## config.mk

```make
export PLATFORM = ihp-sg13g2
export DESIGN_NAME = matmul_seq
export DESIGN_NICKNAME = d
export VERILOG_FILES = /design/src/rtl/matmul_seq.sv
export SDC_FILE = /design/constraint.sdc
export NUM_CORES = 1
export LEC_CHECK = 0
export BUFFER_PORTS_ARGS = -buffer_cell sg13g2_buf_4
export CAP_MARGIN = 10
export CORE_UTILIZATION = 40
export DETAILED_ROUTE_END_ITERATION = 10
export HOLD_SLACK_MARGIN = 0.05
export PLACE_DENSITY_LB_ADDON = 0.12
export SKIP_LAST_GASP = 1
export SYNTH_ARGS = -nofsm -noshare
export SYNTH_HDL_FRONTEND = slang
export SYNTH_SLANG_ARGS = --single-unit
```

## constraint.sdc

```tcl
create_clock -name i_clk -period 6.2 [get_ports i_clk]
set_clock_uncertainty 0.1 [all_clocks]
set_input_delay 0.31 -clock i_clk [delete_from_list [all_inputs] [get_ports i_clk]]
set_output_delay 0.31 -clock i_clk [all_outputs]
set_load 0.03 [all_outputs]
```

## src/rtl/matmul_seq.sv

```systemverilog
// matmul_seq: sequential N x N unsigned matrix multiplier.
// One multiply-accumulate unit walks the N^3 partial products of R = A x B.
// Operands are captured when a trigger is accepted in IDLE. Results collect in
// an internal buffer, and that buffer is copied to o_result in one step, so
// o_result only ever shows complete products.
//
// Handshake: o_ready is high only in IDLE. A start is accepted on a rising edge
// where i_trigger=1 and o_ready=1. o_valid is high for exactly one cycle, the
// cycle in which o_result first shows the new product. i_trigger is ignored
// while o_ready=0.
module matmul_seq #(
    parameter int N        = 3,
    parameter int DW       = 7,
    parameter int OW       = 7,
    parameter int SATURATE = 0
) (
    input  logic                i_clk,
    input  logic                i_rst,
    input  logic                i_trigger,
    input  logic [N*N*DW-1:0]   i_a,
    input  logic [N*N*DW-1:0]   i_b,
    output logic                o_ready,
    output logic                o_valid,
    output logic [N*N*OW-1:0]   o_result
);

    // The accumulator holds a full dot product, so it can never overflow.
    localparam int AW = 2 * DW + $clog2(N);
    localparam int IW = ($clog2(N) > 0) ? $clog2(N) : 1;
    // This width holds both the sum and the output maximum without loss.
    localparam int SW = (AW > OW) ? AW : OW;
    localparam logic [IW-1:0] LAST    = IW'(N - 1);
    localparam logic [SW-1:0] OUT_MAX = SW'({OW{1'b1}});

    typedef enum logic [1:0] {
        IDLE = 2'd0,
        RUN  = 2'd1,
        DONE = 2'd2
    } state_t;

    state_t              state_q, state_d;
    logic [N*N*DW-1:0]   a_q, a_d;
    logic [N*N*DW-1:0]   b_q, b_d;
    logic [AW-1:0]       acc_q, acc_d;
    logic [IW-1:0]       row_q, row_d;
    logic [IW-1:0]       col_q, col_d;
    logic [IW-1:0]       k_q, k_d;
    logic [N*N*OW-1:0]   buf_q, buf_d;
    logic [N*N*OW-1:0]   result_q, result_d;
    logic                valid_q, valid_d;

    logic [DW-1:0]       a_elem;
    logic [DW-1:0]       b_elem;
    logic [2*DW-1:0]     prod;
    logic [AW-1:0]       sum;
    logic [SW-1:0]       sum_ext;
    logic [OW-1:0]       red;

    // MAC datapath: select A[row][k] and B[k][col], then multiply, add and reduce.
    always_comb begin
        a_elem  = a_q[(int'(row_q) * N + int'(k_q)) * DW +: DW];
        b_elem  = b_q[(int'(k_q) * N + int'(col_q)) * DW +: DW];
        prod    = (2*DW)'(a_elem) * (2*DW)'(b_elem);
        sum     = acc_q + AW'(prod);
        sum_ext = SW'(sum);
        if ((SATURATE != 0) && (sum_ext > OUT_MAX)) begin
            red = {OW{1'b1}};
        end else begin
            red = sum_ext[OW-1:0];
        end
    end

    // Next-state logic: capture the operands, run the index walk, publish the result.
    always_comb begin
        state_d  = state_q;
        a_d      = a_q;
        b_d      = b_q;
        acc_d    = acc_q;
        row_d    = row_q;
        col_d    = col_q;
        k_d      = k_q;
        buf_d    = buf_q;
        result_d = result_q;
        valid_d  = 1'b0;

        case (state_q)
            IDLE: begin
                if (i_trigger) begin
                    a_d     = i_a;
                    b_d     = i_b;
                    acc_d   = '0;
                    row_d   = '0;
                    col_d   = '0;
                    k_d     = '0;
                    state_d = RUN;
                end
            end
            RUN: begin
                if (k_q != LAST) begin
                    acc_d = sum;
                    k_d   = k_q + 1'b1;
                end else begin
                    // The last term of this dot product is summed here without
                    // passing through acc.
                    buf_d[(int'(row_q) * N + int'(col_q)) * OW +: OW] = red;
                    acc_d = '0;
                    k_d   = '0;
                    if (col_q == LAST) begin
                        col_d = '0;
                        if (row_q == LAST) begin
                            row_d   = '0;
                            state_d = DONE;
                        end else begin
                            row_d = row_q + 1'b1;
                        end
                    end else begin
                        col_d = col_q + 1'b1;
                    end
                end
            end
            DONE: begin
                result_d = buf_q;
                valid_d  = 1'b1;
                state_d  = IDLE;
            end
            default: begin
                state_d = IDLE;
            end
        endcase
    end

    // State register. A synchronous reset aborts any job in progress.
    always_ff @(posedge i_clk) begin
        if (i_rst) begin
            state_q  <= IDLE;
            a_q      <= '0;
            b_q      <= '0;
            acc_q    <= '0;
            row_q    <= '0;
            col_q    <= '0;
            k_q      <= '0;
            buf_q    <= '0;
            result_q <= '0;
            valid_q  <= 1'b0;
        end else begin
            state_q  <= state_d;
            a_q      <= a_d;
            b_q      <= b_d;
            acc_q    <= acc_d;
            row_q    <= row_d;
            col_q    <= col_d;
            k_q      <= k_d;
            buf_q    <= buf_d;
            result_q <= result_d;
            valid_q  <= valid_d;
        end
    end

    assign o_ready  = (state_q == IDLE);
    assign o_valid  = valid_q;
    assign o_result = result_q;

endmodule

```

==> results of run 1 <==
-- layout by cell type (no fill, tap or decap), drive strengths merged, types with 11 or more instances in the layout --
cell type and count:
a21o 34, a21oi 315, a221oi 44, a22oi 65, and2 47, and3 17, buf 441, dfrbpq 268
inv 48, mux2 33, nand2 507, nand2b 39, nand3 45, nand3b 14, nand4 12, nor2 115
nor2b 47, nor3 48, o21ai 109, or2 14, tiehi 268, xnor2 28, xor2 11
-- state kept, by name, summed over array words and instances, names as in the netlist --
name and count:
a_q 63, b_q 63, buf_q 63, o_result 63
acc_q 7, col_q 2, k_q 2, row_q 2
state_q 2, o_valid 1
-- worst paths after layout --
path | slack, ns | end
setup / recovery | 1.81 | buf_q[41]
hold / removal | 0.11 | a_q[14]
setup reg to reg | 1.81 | buf_q[41]
hold reg to reg | 0.19 | o_result[62]
-- stage by stage --
step	total power [mW]	util, %
floorplan	2.71	-
global placement	2.81	45.0
detailed placement	2.81	45.0
CTS	4.52	47.9
global route	4.64	47.9
finish	4.50	47.9
-- cell families after synthesis --
group	count (synthesis)
other	1
DFF	268
muxes	43
AOI/OAI and AO/OA	567
xor gates and xnor gates	39
buffers and inverters	295
and+or+nand+nor	935
-- tightest hold or removal path, delay by kind of cell --
family	cells	cell delay (ns)
AOI/OAI and AO/OA	1	0.05
buffers and inverters	1	0.06
and+or+nand+nor	1	0.03
-- metal layers --
metal / routed length, um / share of wire (%)
Metal4: 3460 / 4.6
Metal5: 53 / 0.071
Metal3: 34500 / 46
Metal2: 37100 / 49
-- area by class of cell --
| class | count | area, um^2 | share of cell area (%) |
|---|---|---|---|
| Inverter | 47 | 259 | 0.703 |
| Clock inverter | 1 | 10.9 | 0.0295 |
| Tie cell | 268 | 1950 | 5.27 |
| Sequential cell | 268 | 13100 | 35.6 |
| Clock buffer | 49 | 2220 | 6.02 |
| Multi-Input combinational cell | 1584 | 15100 | 40.9 |
| Timing Repair Buffer | 393 | 4260 | 11.5 |
-- power by group through the flow --
stage          clock (mW)  sequential [mW]  combinational, mW
2_1_floorplan           0             2.43              0.279
3_3_place_gp            0             2.45              0.358
3_5_place_dp            0             2.45              0.360
4_1_cts              1.73             2.43              0.362
5_1_grt              1.80             2.44              0.405
6_report             1.70             2.43              0.365
==> flow_summary.html, run 1 <==
<table>
<tr><th>Metric</th><th>Value</th></tr>
<tr><th colspan="2">Outcome</th></tr>
<tr><td>Run status</td><td>finished clean</td></tr>
<tr><th colspan="2">Logic synthesis</th></tr>
<tr><td>Top area cells in the synthesized netlist</td><td>dfrbpq_1 42%, nand2_1 12%, a21oi_1 8.7%, buf_1 3.4%, o21ai_1 3.2%</td></tr>
<tr><td>Number of instances in the synthesized netlist</td><td>2148</td></tr>
<tr><td>Portion of the post-synthesis area used by sequential elements</td><td>41.9%</td></tr>
<tr><td>Commonest cells post-synth</td><td>499 x nand2_1, 300 x a21oi_1, 268 x dfrbpq_1, 147 x buf_1, 109 x o21ai_1</td></tr>
<tr><td>Number of synthesis warnings</td><td>1</td></tr>
<tr><td>Post-Synthesis Cell Area</td><td>0.0313 mm^2</td></tr>
<tr><td>Top FF cell, synth</td><td>dfrbpq_1</td></tr>
<tr><td>Mean post-synth cell area</td><td>14.6 um^2</td></tr>
<tr><td>Xor and xnor area share after synthesis</td><td>1.81%</td></tr>
<tr><td>Count of state elements after synthesis</td><td>268</td></tr>
<tr><td>Combinational family with the most area after synthesis</td><td>simple AND/OR/NAND/NOR gates</td></tr>
<tr><td>Area share of the largest cell type after synthesis</td><td>41.9%</td></tr>
<tr><td>Area fraction in and, or, nand and nor cells after synthesis</td><td>25.0%</td></tr>
<tr><td>Synth unique cells</td><td>42</td></tr>
<tr><td>Library cell occupying the most area in the post-synthesis netlist</td><td>dfrbpq_1</td></tr>
<tr><td>Post-synthesis compound-gate area fraction</td><td>18.2%</td></tr>
<tr><td>Mux contribution to synthesized area</td><td>3.13%</td></tr>
<tr><td>Cell with the most instances after synthesis</td><td>nand2_1</td></tr>
<tr><th colspan="2">Power</th></tr>
<tr><td>Combinational cell fraction of total power</td><td>8.1%</td></tr>
<tr><td>Sw Pwr</td><td>801 uW</td></tr>
<tr><td>Fraction of power consumed by the clock network</td><td>37.8%</td></tr>
<tr><td>Seq pwr share</td><td>54.1%</td></tr>
<tr><td>Internal power summed over all cells</td><td>3.70 mW</td></tr>
<tr><td>Peak VDD IR</td><td>0.00246 V</td></tr>
<tr><td>Pwr/cell area</td><td>122 mW/mm^2</td></tr>
<tr><td>Fraction of power spent switching nets</td><td>17.8%</td></tr>
<tr><td>Lkg Pwr</td><td>2680 nW</td></tr>
<tr><th colspan="2">Critical path</th></tr>
<tr><td>Cell mode on critical path</td><td>buf_1</td></tr>
<tr><td>Critical-path cell list</td><td>buf_1 -&gt; buf_1 -&gt; nand2b_1 -&gt; a221oi_1 -&gt; buf_1 -&gt; nor4_1 -&gt; or4_1 -&gt; o21ai_1 -&gt; or2_1 -&gt; a221oi_1 -&gt; nor4_2 -&gt; xor2_1 -&gt; xor2_1 -&gt; nand2_2 -&gt; o21ai_1 -&gt; and4_1 -&gt; buf_1 -&gt; o21ai_1 -&gt; a21oi_2</td></tr>
<tr><td>Required time of the critical path</td><td>6.24 ns</td></tr>
<tr><td>Startpoint of the worst setup timing path</td><td>k_q[0]</td></tr>
<tr><td>Delay of the slowest cell on the worst path</td><td>0.47 ns</td></tr>
<tr><td>Type of destination of the critical path</td><td>flip-flop</td></tr>
<tr><td>Cell at the slowest stage of the critical path</td><td>a221oi_1</td></tr>
<tr><td>CP arrival</td><td>4.43 ns</td></tr>
<tr><td>Crit Reg-Reg Startpoint</td><td>k_q[0]</td></tr>
<tr><td>Type of the worst setup path</td><td>reg2reg</td></tr>
<tr><td>Worst setup SP type</td><td>flip-flop</td></tr>
<tr><td>Worst path depth</td><td>19</td></tr>
<tr><td>Length in cells of the worst reg-to-reg path</td><td>19</td></tr>
<tr><td>Critical path's top delay family</td><td>compound AO/OA/AOI/OAI gates</td></tr>
<tr><td>Buf/Inv on CP</td><td>4</td></tr>
<tr><td>Critical path peak fanout</td><td>8</td></tr>
<tr><th colspan="2">Placed design</th></tr>
<tr><td>Post-Place Cell Area</td><td>0.0347 mm^2</td></tr>
<tr><td>Final weighted congestion in routability-driven placement</td><td>0.520</td></tr>
<tr><td>Dpl hpwl</td><td>61200 um</td></tr>
<tr><td>Count of input and output buffers</td><td>193</td></tr>
<tr><td>Minimum setup slack after placement</td><td>1.91 ns</td></tr>
<tr><td>Count of placed standard cells including taps</td><td>2559</td></tr>
<tr><th colspan="2">Routing</th></tr>
<tr><td>Initial detailed-routing violation count</td><td>1047</td></tr>
<tr><td>Detail-routed via count per cell</td><td>6.05</td></tr>
<tr><td>Routed vias</td><td>15800</td></tr>
<tr><td>Number of remaining DRC errors</td><td>0</td></tr>
<tr><td>Post-detailed-route count of antenna-violating nets</td><td>0</td></tr>
<tr><td>First-pass detailed-route iteration total</td><td>5</td></tr>
<tr><td>Detail-routed net length per standard cell</td><td>28.8 um</td></tr>
<tr><td>WL final</td><td>75100 um</td></tr>
<tr><th colspan="2">Clock network</th></tr>
<tr><td>CTS tree</td><td>done</td></tr>
<tr><td>Post-CTS sizing</td><td>0</td></tr>
<tr><td>Clk buf depth</td><td>3</td></tr>
<tr><td>Buffer count from post-CTS setup fixing</td><td>0</td></tr>
<tr><td>H-tree Lvls</td><td>3</td></tr>
<tr><td>Buffer type at the clock tree root</td><td>buf_16</td></tr>
<tr><td>Number of buffers inserted during clock tree synthesis</td><td>43</td></tr>
<tr><td>Clock sink total</td><td>268</td></tr>
<tr><td>Worst-Skew Late Latency</td><td>0.27 ns</td></tr>
<tr><td>Clock slew at reported path FFs</td><td>0.03 ns</td></tr>
<tr><td>Hold buffer count at CTS</td><td>1</td></tr>
<tr><th colspan="2">Min path</th></tr>
<tr><td>Hold Path Depth</td><td>3</td></tr>
<tr><td>Hold Startpoint</td><td>i_a[14]</td></tr>
<tr><td>Class of the most critical hold timing path</td><td>in2reg</td></tr>
<tr><th colspan="2">Timing</th></tr>
<tr><td>Clock period minus worst slack</td><td>4.39 ns</td></tr>
<tr><td>Setup-violating endpoint count in the final report</td><td>0</td></tr>
<tr><td>Worst Tran Pin Value</td><td>0.680 ns</td></tr>
<tr><td>Final-layout worst hold slack</td><td>0.108 ns</td></tr>
<tr><td>Achievable clock frequency</td><td>228 MHz</td></tr>
<tr><td>Rel. slew slack</td><td>72.9%</td></tr>
<tr><td>Final count of pins violating max slew</td><td>0</td></tr>
<tr><td>Fin worst setup slack</td><td>1.81 ns</td></tr>
<tr><td>Number of max-fanout violations in the final report</td><td>0</td></tr>
<tr><td>Endpoints failing hold</td><td>0</td></tr>
<tr><td>Share of the cycle needed by the critical path after routing</td><td>70.7%</td></tr>
<tr><td>Unrepaired setup endpoints after global routing</td><td>no</td></tr>
<tr><td>Setup_tns</td><td>0 ns</td></tr>
<tr><th colspan="2">Finish</th></tr>
<tr><td>ANT cells</td><td>0</td></tr>
<tr><td>Post-route cell area</td><td>0.0369 mm^2</td></tr>
<tr><td>Proportion of layout cells with a drive suffix above 1</td><td>11.7%</td></tr>
<tr><td>Number of nets at the end of the flow</td><td>2734</td></tr>
<tr><td>Post-layout instance count excluding filler cells</td><td>2610</td></tr>
<tr><td>Area Overhead vs Synth</td><td>17.8%</td></tr>
<tr><td>Filler instances</td><td>4694</td></tr>
<tr><th colspan="2">Global route</th></tr>
<tr><td>Most used routing layer in global routing</td><td>Metal2</td></tr>
<tr><td>Largest net degree at the start of global routing</td><td>9</td></tr>
<tr><td>Via count of the first global-routing pass</td><td>16300</td></tr>
<tr><td>Global Route Metal3 Usage</td><td>16.3%</td></tr>
<tr><td>Overall routing resource usage</td><td>9.84%</td></tr>
<tr><td>Metal4 GRT Util</td><td>0.323%</td></tr>
<tr><td>Initial antenna violation count</td><td>0</td></tr>
<tr><td>Metal2 Resource Use GR</td><td>23.4%</td></tr>
<tr><td>Wire length of the first global-routing pass</td><td>114000 um</td></tr>
<tr><td>Overall overflow remaining after global route</td><td>0</td></tr>
<tr><th colspan="2">Floorplanning</th></tr>
<tr><td>Starting utilization of the core area</td><td>40.7%</td></tr>
<tr><td>Floorplan row count</td><td>73</td></tr>
<tr><td>Total core area</td><td>0.0771 mm^2</td></tr>
<tr><td>Io pins</td><td>194</td></tr>
<tr><td>Die height</td><td>315 um</td></tr>
<tr><td>Floorplan die area</td><td>0.0992 mm^2</td></tr>
<tr><td>Number of tap cells inserted</td><td>0</td></tr>
<tr><td>Chip width</td><td>315 um</td></tr>
<tr><th colspan="2">Job</th></tr>
<tr><td>Max-capacitance violation count</td><td>0</td></tr>
</table>
Power figures use the tool's default switching activity.
==> run 2: changes to the inputs <==
==> constraint.sdc (replaced) <==
create_clock -name i_clk -period 3.6 [get_ports i_clk]
set_clock_uncertainty 0.1 [all_clocks]
set_input_delay 0.18 -clock i_clk [delete_from_list [all_inputs] [get_ports i_clk]]
set_output_delay 0.18 -clock i_clk [all_outputs]
set_load 0.03 [all_outputs]
==> run 2 against run 1 <==
Compared with the run above:
- final area grew 7.8%
- setup slack got worse by 1.6 ns
- global-route usage grew 0.30 points
- first-iteration DRC count is 13% lower
- clock-buffer cell count unchanged
- register-to-register slack got worse by 1.6 ns
- largest cell class unchanged
==> flow_summary.html, run 2 (synthesized netlist as in run 1, its figures left out) <==
<table>
<tr><th>Metric</th><th>Value</th></tr>
<tr><th colspan="2">Timing</th></tr>
<tr><td>Worst Tran Pin Value</td><td>0.762 ns (+0.0823 ns)</td></tr>
<tr><td>Rel. slew slack</td><td>69.6% (-3.3 points)</td></tr>
<tr><td>Achievable clock frequency</td><td>293 MHz (+28%)</td></tr>
<tr><td>Number of max-fanout violations in the final report</td><td>0 (unchanged)</td></tr>
<tr><td>Final count of pins violating max slew</td><td>0 (unchanged)</td></tr>
<tr><td>Clock period minus worst slack</td><td>3.41 ns (-0.972 ns)</td></tr>
<tr><td>Endpoints failing hold</td><td>0 (unchanged)</td></tr>
<tr><td>Setup-violating endpoint count in the final report</td><td>0 (unchanged)</td></tr>
<tr><td>Share of the cycle needed by the critical path after routing</td><td>94.8% (+24 points)</td></tr>
<tr><td>Final-layout worst hold slack</td><td>0.133 ns (+0.0248 ns)</td></tr>
<tr><td>Unrepaired setup endpoints after global routing</td><td>yes</td></tr>
<tr><th colspan="2">Placed design</th></tr>
<tr><td>Count of input and output buffers</td><td>193 (unchanged)</td></tr>
<tr><td>Dpl hpwl</td><td>62000 um (+1.4%)</td></tr>
<tr><td>Final weighted congestion in routability-driven placement</td><td>0.516 (-0.79%)</td></tr>
<tr><td>Post-Place Cell Area</td><td>0.0352 mm^2 (+1.6%)</td></tr>
<tr><th colspan="2">Routing</th></tr>
<tr><td>First-pass detailed-route iteration total</td><td>5 (unchanged)</td></tr>
<tr><td>WL final</td><td>77800 um (+3.6%)</td></tr>
<tr><td>Detail-routed via count per cell</td><td>5.91 (-2.4%)</td></tr>
<tr><td>Post-detailed-route count of antenna-violating nets</td><td>0 (unchanged)</td></tr>
<tr><td>Detail-routed net length per standard cell</td><td>27.6 um (-4.1%)</td></tr>
<tr><td>Routed vias</td><td>16600 (+5.4%)</td></tr>
<tr><td>Initial detailed-routing violation count</td><td>913 (-13%)</td></tr>
<tr><td>Number of remaining DRC errors</td><td>0 (unchanged)</td></tr>
<tr><th colspan="2">Min path</th></tr>
<tr><td>Class of the most critical hold timing path</td><td>in2reg</td></tr>
<tr><th colspan="2">Clock network</th></tr>
<tr><td>Buffer type at the clock tree root</td><td>buf_16</td></tr>
<tr><td>Clk buf depth</td><td>3 (unchanged)</td></tr>
<tr><td>Clock slew at reported path FFs</td><td>0.03 ns (about the same)</td></tr>
<tr><td>H-tree Lvls</td><td>3 (unchanged)</td></tr>
<tr><td>Worst-Skew Late Latency</td><td>0.27 ns (about the same)</td></tr>
<tr><td>Clock sink total</td><td>268 (unchanged)</td></tr>
<tr><td>CTS tree</td><td>done</td></tr>
<tr><td>Number of buffers inserted during clock tree synthesis</td><td>43 (unchanged)</td></tr>
<tr><th colspan="2">Power</th></tr>
<tr><td>Fraction of power spent switching nets</td><td>18.0% (+0.22 points)</td></tr>
<tr><td>Fraction of power consumed by the clock network</td><td>37.3% (-0.5 points)</td></tr>
<tr><td>Pwr/cell area</td><td>198 mW/mm^2 (+63%)</td></tr>
<tr><td>Peak VDD IR</td><td>0.00324 V (+32%)</td></tr>
<tr><td>Seq pwr share</td><td>53.0% (-1.1 points)</td></tr>
<tr><td>Combinational cell fraction of total power</td><td>9.7% (+1.6 points)</td></tr>
<tr><td>Internal power summed over all cells</td><td>6.47 mW (+75%)</td></tr>
<tr><td>Lkg Pwr</td><td>2550 nW (-4.6%)</td></tr>
<tr><td>Sw Pwr</td><td>1.42 mW (+78%)</td></tr>
<tr><th colspan="2">Global route</th></tr>
<tr><td>Overall routing resource usage</td><td>10.1% (+0.30 points)</td></tr>
<tr><td>Wire length of the first global-routing pass</td><td>118000 um (+3.4%)</td></tr>
<tr><td>Via count of the first global-routing pass</td><td>17100 (+4.8%)</td></tr>
<tr><td>Overall overflow remaining after global route</td><td>0 (unchanged)</td></tr>
<tr><td>Largest net degree at the start of global routing</td><td>9 (unchanged)</td></tr>
<tr><td>Initial antenna violation count</td><td>0 (unchanged)</td></tr>
<tr><th colspan="2">Floorplanning</th></tr>
<tr><td>Total core area</td><td>0.0771 mm^2 (unchanged)</td></tr>
<tr><td>Floorplan die area</td><td>0.0992 mm^2 (unchanged)</td></tr>
<tr><td>Floorplan row count</td><td>73 (unchanged)</td></tr>
<tr><td>Io pins</td><td>194 (unchanged)</td></tr>
<tr><td>Die height</td><td>315 um (unchanged)</td></tr>
<tr><td>Number of tap cells inserted</td><td>0 (unchanged)</td></tr>
<tr><td>Starting utilization of the core area</td><td>40.7% (unchanged)</td></tr>
<tr><td>Chip width</td><td>315 um (unchanged)</td></tr>
<tr><th colspan="2">Finish</th></tr>
<tr><td>ANT cells</td><td>0 (unchanged)</td></tr>
<tr><td>Post-route cell area</td><td>0.0398 mm^2 (+7.8%)</td></tr>
<tr><td>Most common library cell in the layout ignoring fill and taps</td><td>nand2_1</td></tr>
<tr><td>Number of nets at the end of the flow</td><td>2943 (+7.6%)</td></tr>
<tr><td>Area Overhead vs Synth</td><td>27.0%</td></tr>
<tr><td>Commonest cells after routing, fill and taps aside</td><td>497 x nand2_1, 298 x a21oi_1, 268 x dfrbpq_1, 268 x tiehi, 232 x buf_1</td></tr>
<tr><td>Proportion of layout cells with a drive suffix above 1</td><td>13.1% (+1.4 points)</td></tr>
<tr><th colspan="2">Critical path</th></tr>
<tr><td>Worst setup SP type</td><td>flip-flop</td></tr>
<tr><td>Type of the worst setup path</td><td>reg2reg</td></tr>
<tr><td>Critical path peak fanout</td><td>8 (unchanged)</td></tr>
<tr><td>Required time of the critical path</td><td>3.64 ns (-2.60 ns)</td></tr>
<tr><td>Type of destination of the critical path</td><td>flip-flop</td></tr>
<tr><td>CP arrival</td><td>3.46 ns (-0.97 ns)</td></tr>
<tr><th colspan="2">Outcome</th></tr>
<tr><td>Run status</td><td>finished clean</td></tr>
<tr><th colspan="2">Job</th></tr>
<tr><td>Max-capacitance violation count</td><td>0 (unchanged)</td></tr>
</table>
run 2: final cells by class:
type | count | area, um^2
Clock inverter | 1 | 10.9
Fill cell | 4511 | 37300
Sequential cell | 268 | 13100
Clock buffer | 49 | 2220
Inverter | 47 | 259
Multi-Input combinational cell | 1584 | 15200
Timing Repair Buffer | 602 | 7090
Tie cell | 268 | 1950
run 2: worst paths after layout:
path         startpoint   endpoint  slack [ns]  cells after the start
max              k_q[1]  buf_q[13]        0.19                     22
min reg2reg   buf_q[16]  buf_q[16]        0.19                      2
min               i_rst   acc_q[5]        0.13                      3
max reg2reg      k_q[1]  buf_q[13]        0.19                     22
run 2: timing repair:
item,4_1_cts,5_1_grt
endpoints found under the hold margin,126,0
endpoints found under the setup margin,0,31
setup buffers,0,22
resized for setup,0,34
hold buffers,126,0
run 2: critical path, stage by stage (launching register included):
cell      delay, ns
dfrbpq_1       0.22
buf_1          0.13
inv_1          0.17
buf_1          0.26
nand3_1        0.12
o21ai_1        0.08
a22oi_1        0.14
a221oi_1       0.23
o21ai_1        0.09
buf_4          0.10
or2_2          0.17
o21ai_1        0.17
xnor2_1        0.14
xnor2_1        0.16
buf_1          0.10
a21o_1         0.10
a221oi_1       0.17
nand3_1        0.14
buf_1          0.09
and4_2         0.12
buf_8          0.10
nor3_2         0.12
nor3_2         0.05
run 2: power by group through the flow:
stage | Clock (mW) | Sequential [mW] | Combinational, mW
after floorplan | 0 | 4.19 | 0.481
after global routing | 3.10 | 4.20 | 0.840
final | 2.94 | 4.19 | 0.766
after CTS | 2.98 | 4.19 | 0.742
after detailed placement | 0 | 4.22 | 0.654
after global placement | 0 | 4.22 | 0.647
run 2: metrics by stage:
step	total power, mW	setup WS, ns	utilization [%]	std cells	setup TNS, ns
2_1_floorplan	4.67	0.580	-	2415	0
3_3_place_gp	4.87	0.144	45.7	2621	0
3_5_place_dp	4.88	0.0771	45.7	2621	0
4_1_cts	7.92	0.0629	51.3	2797	0
5_1_grt	8.13	-0.0470	51.6	2819	-0.215
6_report	7.90	0.186	51.6	2819	0
run 2: per-layer routing:
metal   wire length (um)  global-route usage, %  vias up
Metal5                 1                      0        -
Metal4              3490                  0.473        2
Metal3             35200                   16.5      487
Metal2             39100                   24.3     7605
Metal1                 -                      -     8555
==> run 3: changes to the inputs <==
--- a/config.mk
+++ b/config.mk
@@ -10,7 +10,7 @@
 export CORE_UTILIZATION = 40
 export DETAILED_ROUTE_END_ITERATION = 10
 export HOLD_SLACK_MARGIN = 0.05
-export PLACE_DENSITY_LB_ADDON = 0.12
+export PLACE_DENSITY = 0.63
 export SKIP_LAST_GASP = 1
 export SYNTH_ARGS = -nofsm -noshare
 export SYNTH_HDL_FRONTEND = slang
==> run 3 against run 2 <==
Compared with the run above:
- setup slack got worse by 0.067 ns
- worst hold slack improved by 0.061 ns
- global-route usage decreased by 0.23 points
- flip-flop and latch count unchanged
- cell count increased by 0.35%
- final area increased by 0.27%
- highest routed layer unchanged
==> flow_summary.html, run 3 (synthesized netlist as in run 1, its figures left out) <==
<table>
<tr><th>Metric</th><th>Value</th></tr>
<tr><th colspan="2">Power</th></tr>
<tr><td>Lkg Pwr</td><td>2580 nW (+0.88%)</td></tr>
<tr><td>Peak VDD IR</td><td>0.0175 V (+440%)</td></tr>
<tr><td>Pwr/cell area</td><td>198 mW/mm^2 (-0.12%)</td></tr>
<tr><th colspan="2">Clock network</th></tr>
<tr><td>Worst-Skew Late Latency</td><td>0.27 ns (about the same)</td></tr>
<tr><td>Number of buffers inserted during clock tree synthesis</td><td>43 (unchanged)</td></tr>
<tr><td>Buffer type at the clock tree root</td><td>buf_16</td></tr>
<tr><td>H-tree Lvls</td><td>3 (unchanged)</td></tr>
<tr><td>CTS tree</td><td>done</td></tr>
<tr><td>Clk buf depth</td><td>3 (unchanged)</td></tr>
<tr><td>Clock sink total</td><td>268 (unchanged)</td></tr>
<tr><td>Clock slew at reported path FFs</td><td>0.03 ns (about the same)</td></tr>
<tr><th colspan="2">Finish</th></tr>
<tr><td>Area Overhead vs Synth</td><td>27.4%</td></tr>
<tr><td>Proportion of layout cells with a drive suffix above 1</td><td>13.3% (+0.13 points)</td></tr>
<tr><td>Most common library cell in the layout ignoring fill and taps</td><td>nand2_1</td></tr>
<tr><td>ANT cells</td><td>0 (unchanged)</td></tr>
<tr><td>Number of nets at the end of the flow</td><td>2953 (+0.34%)</td></tr>
<tr><td>Commonest cells after routing, fill and taps aside</td><td>497 x nand2_1, 298 x a21oi_1, 268 x tiehi, 264 x dfrbpq_1, 241 x buf_1</td></tr>
<tr><th colspan="2">Placed design</th></tr>
<tr><td>Count of input and output buffers</td><td>193 (unchanged)</td></tr>
<tr><td>Dpl hpwl</td><td>60800 um (-1.9%)</td></tr>
<tr><td>Minimum setup slack after placement</td><td>-0.0360 ns (-0.113 ns)</td></tr>
<tr><td>Final weighted congestion in routability-driven placement</td><td>0.553 (+7.2%)</td></tr>
<tr><th colspan="2">Routing</th></tr>
<tr><td>Detail-routed net length per standard cell</td><td>27.1 um (-1.8%)</td></tr>
<tr><td>First-pass detailed-route iteration total</td><td>5 (unchanged)</td></tr>
<tr><td>Initial detailed-routing violation count</td><td>1050 (+15%)</td></tr>
<tr><td>WL final</td><td>76700 um (-1.5%)</td></tr>
<tr><td>Routed vias</td><td>16800 (+0.80%)</td></tr>
<tr><td>Number of remaining DRC errors</td><td>0 (unchanged)</td></tr>
<tr><td>Post-detailed-route count of antenna-violating nets</td><td>0 (unchanged)</td></tr>
<tr><td>Detail-routed via count per cell</td><td>5.93 (+0.45%)</td></tr>
<tr><th colspan="2">Floorplanning</th></tr>
<tr><td>Chip width</td><td>315 um (unchanged)</td></tr>
<tr><td>Number of tap cells inserted</td><td>0 (unchanged)</td></tr>
<tr><td>Total core area</td><td>0.0771 mm^2 (unchanged)</td></tr>
<tr><td>Die height</td><td>315 um (unchanged)</td></tr>
<tr><td>Floorplan die area</td><td>0.0992 mm^2 (unchanged)</td></tr>
<tr><td>Starting utilization of the core area</td><td>40.7% (unchanged)</td></tr>
<tr><td>Io pins</td><td>194 (unchanged)</td></tr>
<tr><td>Floorplan row count</td><td>73 (unchanged)</td></tr>
<tr><th colspan="2">Timing</th></tr>
<tr><td>Rel. slew slack</td><td>71.4% (+1.8 points)</td></tr>
<tr><td>Share of the cycle needed by the critical path after routing</td><td>96.7% (+1.9 points)</td></tr>
<tr><td>Worst Tran Pin Value</td><td>0.718 ns (-0.0440 ns)</td></tr>
<tr><td>Clock period minus worst slack</td><td>3.48 ns (+0.0671 ns)</td></tr>
<tr><td>Setup_tns</td><td>0 ns (unchanged)</td></tr>
<tr><td>Final-layout worst hold slack</td><td>0.194 ns (+0.0608 ns)</td></tr>
<tr><td>Fin worst setup slack</td><td>0.119 ns (-0.0671 ns)</td></tr>
<tr><td>Number of max-fanout violations in the final report</td><td>0 (unchanged)</td></tr>
<tr><td>Final count of pins violating max slew</td><td>0 (unchanged)</td></tr>
<tr><td>Endpoints failing hold</td><td>0 (unchanged)</td></tr>
<tr><td>Setup-violating endpoint count in the final report</td><td>0 (unchanged)</td></tr>
<tr><td>Achievable clock frequency</td><td>287 MHz (-1.9%)</td></tr>
<tr><th colspan="2">Global route</th></tr>
<tr><td>Global Route Metal3 Usage</td><td>16.5% (about the same)</td></tr>
<tr><td>Largest net degree at the start of global routing</td><td>9 (unchanged)</td></tr>
<tr><td>Most used routing layer in global routing</td><td>Metal2</td></tr>
<tr><td>Metal2 Resource Use GR</td><td>23.2% (-1.2 points)</td></tr>
<tr><td>Via count of the first global-routing pass</td><td>17000 (-0.65%)</td></tr>
<tr><td>Overall overflow remaining after global route</td><td>0 (unchanged)</td></tr>
<tr><td>Overall routing resource usage</td><td>9.91% (-0.23 points)</td></tr>
<tr><td>Wire length of the first global-routing pass</td><td>116000 um (-1.9%)</td></tr>
<tr><td>Initial antenna violation count</td><td>0 (unchanged)</td></tr>
<tr><td>Metal4 GRT Util</td><td>0.581% (+0.11 points)</td></tr>
<tr><th colspan="2">Critical path</th></tr>
<tr><td>Required time of the critical path</td><td>3.64 ns (about the same)</td></tr>
<tr><td>Worst setup SP type</td><td>flip-flop</td></tr>
<tr><td>Critical path peak fanout</td><td>8 (unchanged)</td></tr>
<tr><td>CP arrival</td><td>3.52 ns (+0.06 ns)</td></tr>
<tr><td>Type of the worst setup path</td><td>reg2reg</td></tr>
<tr><td>Type of destination of the critical path</td><td>flip-flop</td></tr>
<tr><th colspan="2">Outcome</th></tr>
<tr><td>Run status</td><td>finished clean</td></tr>
<tr><th colspan="2">Job</th></tr>
<tr><td>Max-capacitance violation count</td><td>0 (unchanged)</td></tr>
<tr><th colspan="2">Min path</th></tr>
<tr><td>Class of the most critical hold timing path</td><td>reg2reg</td></tr>
</table>
## run 3: area by class of cell
| type | instances | area, um^2 |
|---|---|---|
| inverters | 47 | 259 |
| clock inverters | 1 | 10.9 |
| fillers | 4377 | 37200 |
| tie cells | 268 | 1950 |
| repair buffers | 612 | 7190 |
| clock buffers | 49 | 2220 |
| multi-input cells | 1584 | 15200 |
| flip-flops and latches | 268 | 13100 |
## run 3: final timing paths
check / startpoint / end / slack, ns / depth (start not counted)
hold / removal: buf_q[17] / buf_q[17] / 0.19 / 2
hold reg to reg: buf_q[17] / buf_q[17] / 0.19 / 2
setup / recovery: k_q[1] / buf_q[33] / 0.12 / 22
setup reg to reg: k_q[1] / buf_q[33] / 0.12 / 22
## run 3: worst max-delay path, cell delays in order, from the launching register on
cell and delay, ns:
dfrbpq_2 0.21, buf_4 0.11, buf_8 0.09, buf_1 0.10
buf_1 0.17, nor2_2 0.17, nand3_1 0.11, a21oi_1 0.09
a221oi_1 0.05, buf_2 0.12, nand2_2 0.05, and3_2 0.19
nand3_1 0.21, a221oi_1 0.31, or4_1 0.19, nand4_1 0.16
nor3_2 0.13, xnor2_1 0.16, xnor2_1 0.13, xor2_1 0.21
buf_8 0.15, nand2_2 0.05, a21oi_2 0.08
## run 3: power breakdown
part           internal (mW)  switching (mW)  total [mW]
clock                   1.98           0.965        2.95
combinational          0.364           0.406       0.770
sequential              4.14          0.0576        4.19
total                   6.48            1.43        7.91
## run 3: timing repair
item	CTS	global route
endpoints found under the setup margin	6	38
gates resized for setup	0	36
gates cloned	0	0
hold buffers	127	0
setup buffers	7	27
pin swaps	5	19
hold endpoints to repair	127	0
## run 3: stage by stage
stage               std cells  power (mW)  utilization [%]  area [um^2]
finish                   2829        7.91             51.8        39900
global route             2829        8.13             51.8        39900
CTS                      2802        7.91             51.4        39600
detailed placement       2618        4.87             45.7        35200
global placement         2618        4.86             45.7        35200
floorplan                2415        4.67                -        33300
## run 3: layer usage
metal | wire length, um | vias to the layer above
Metal3 | 35300 | 580
Metal5 | 93 | -
Metal1 | - | 8570
Metal2 | 37300 | 7619
Metal4 | 3920 | 14
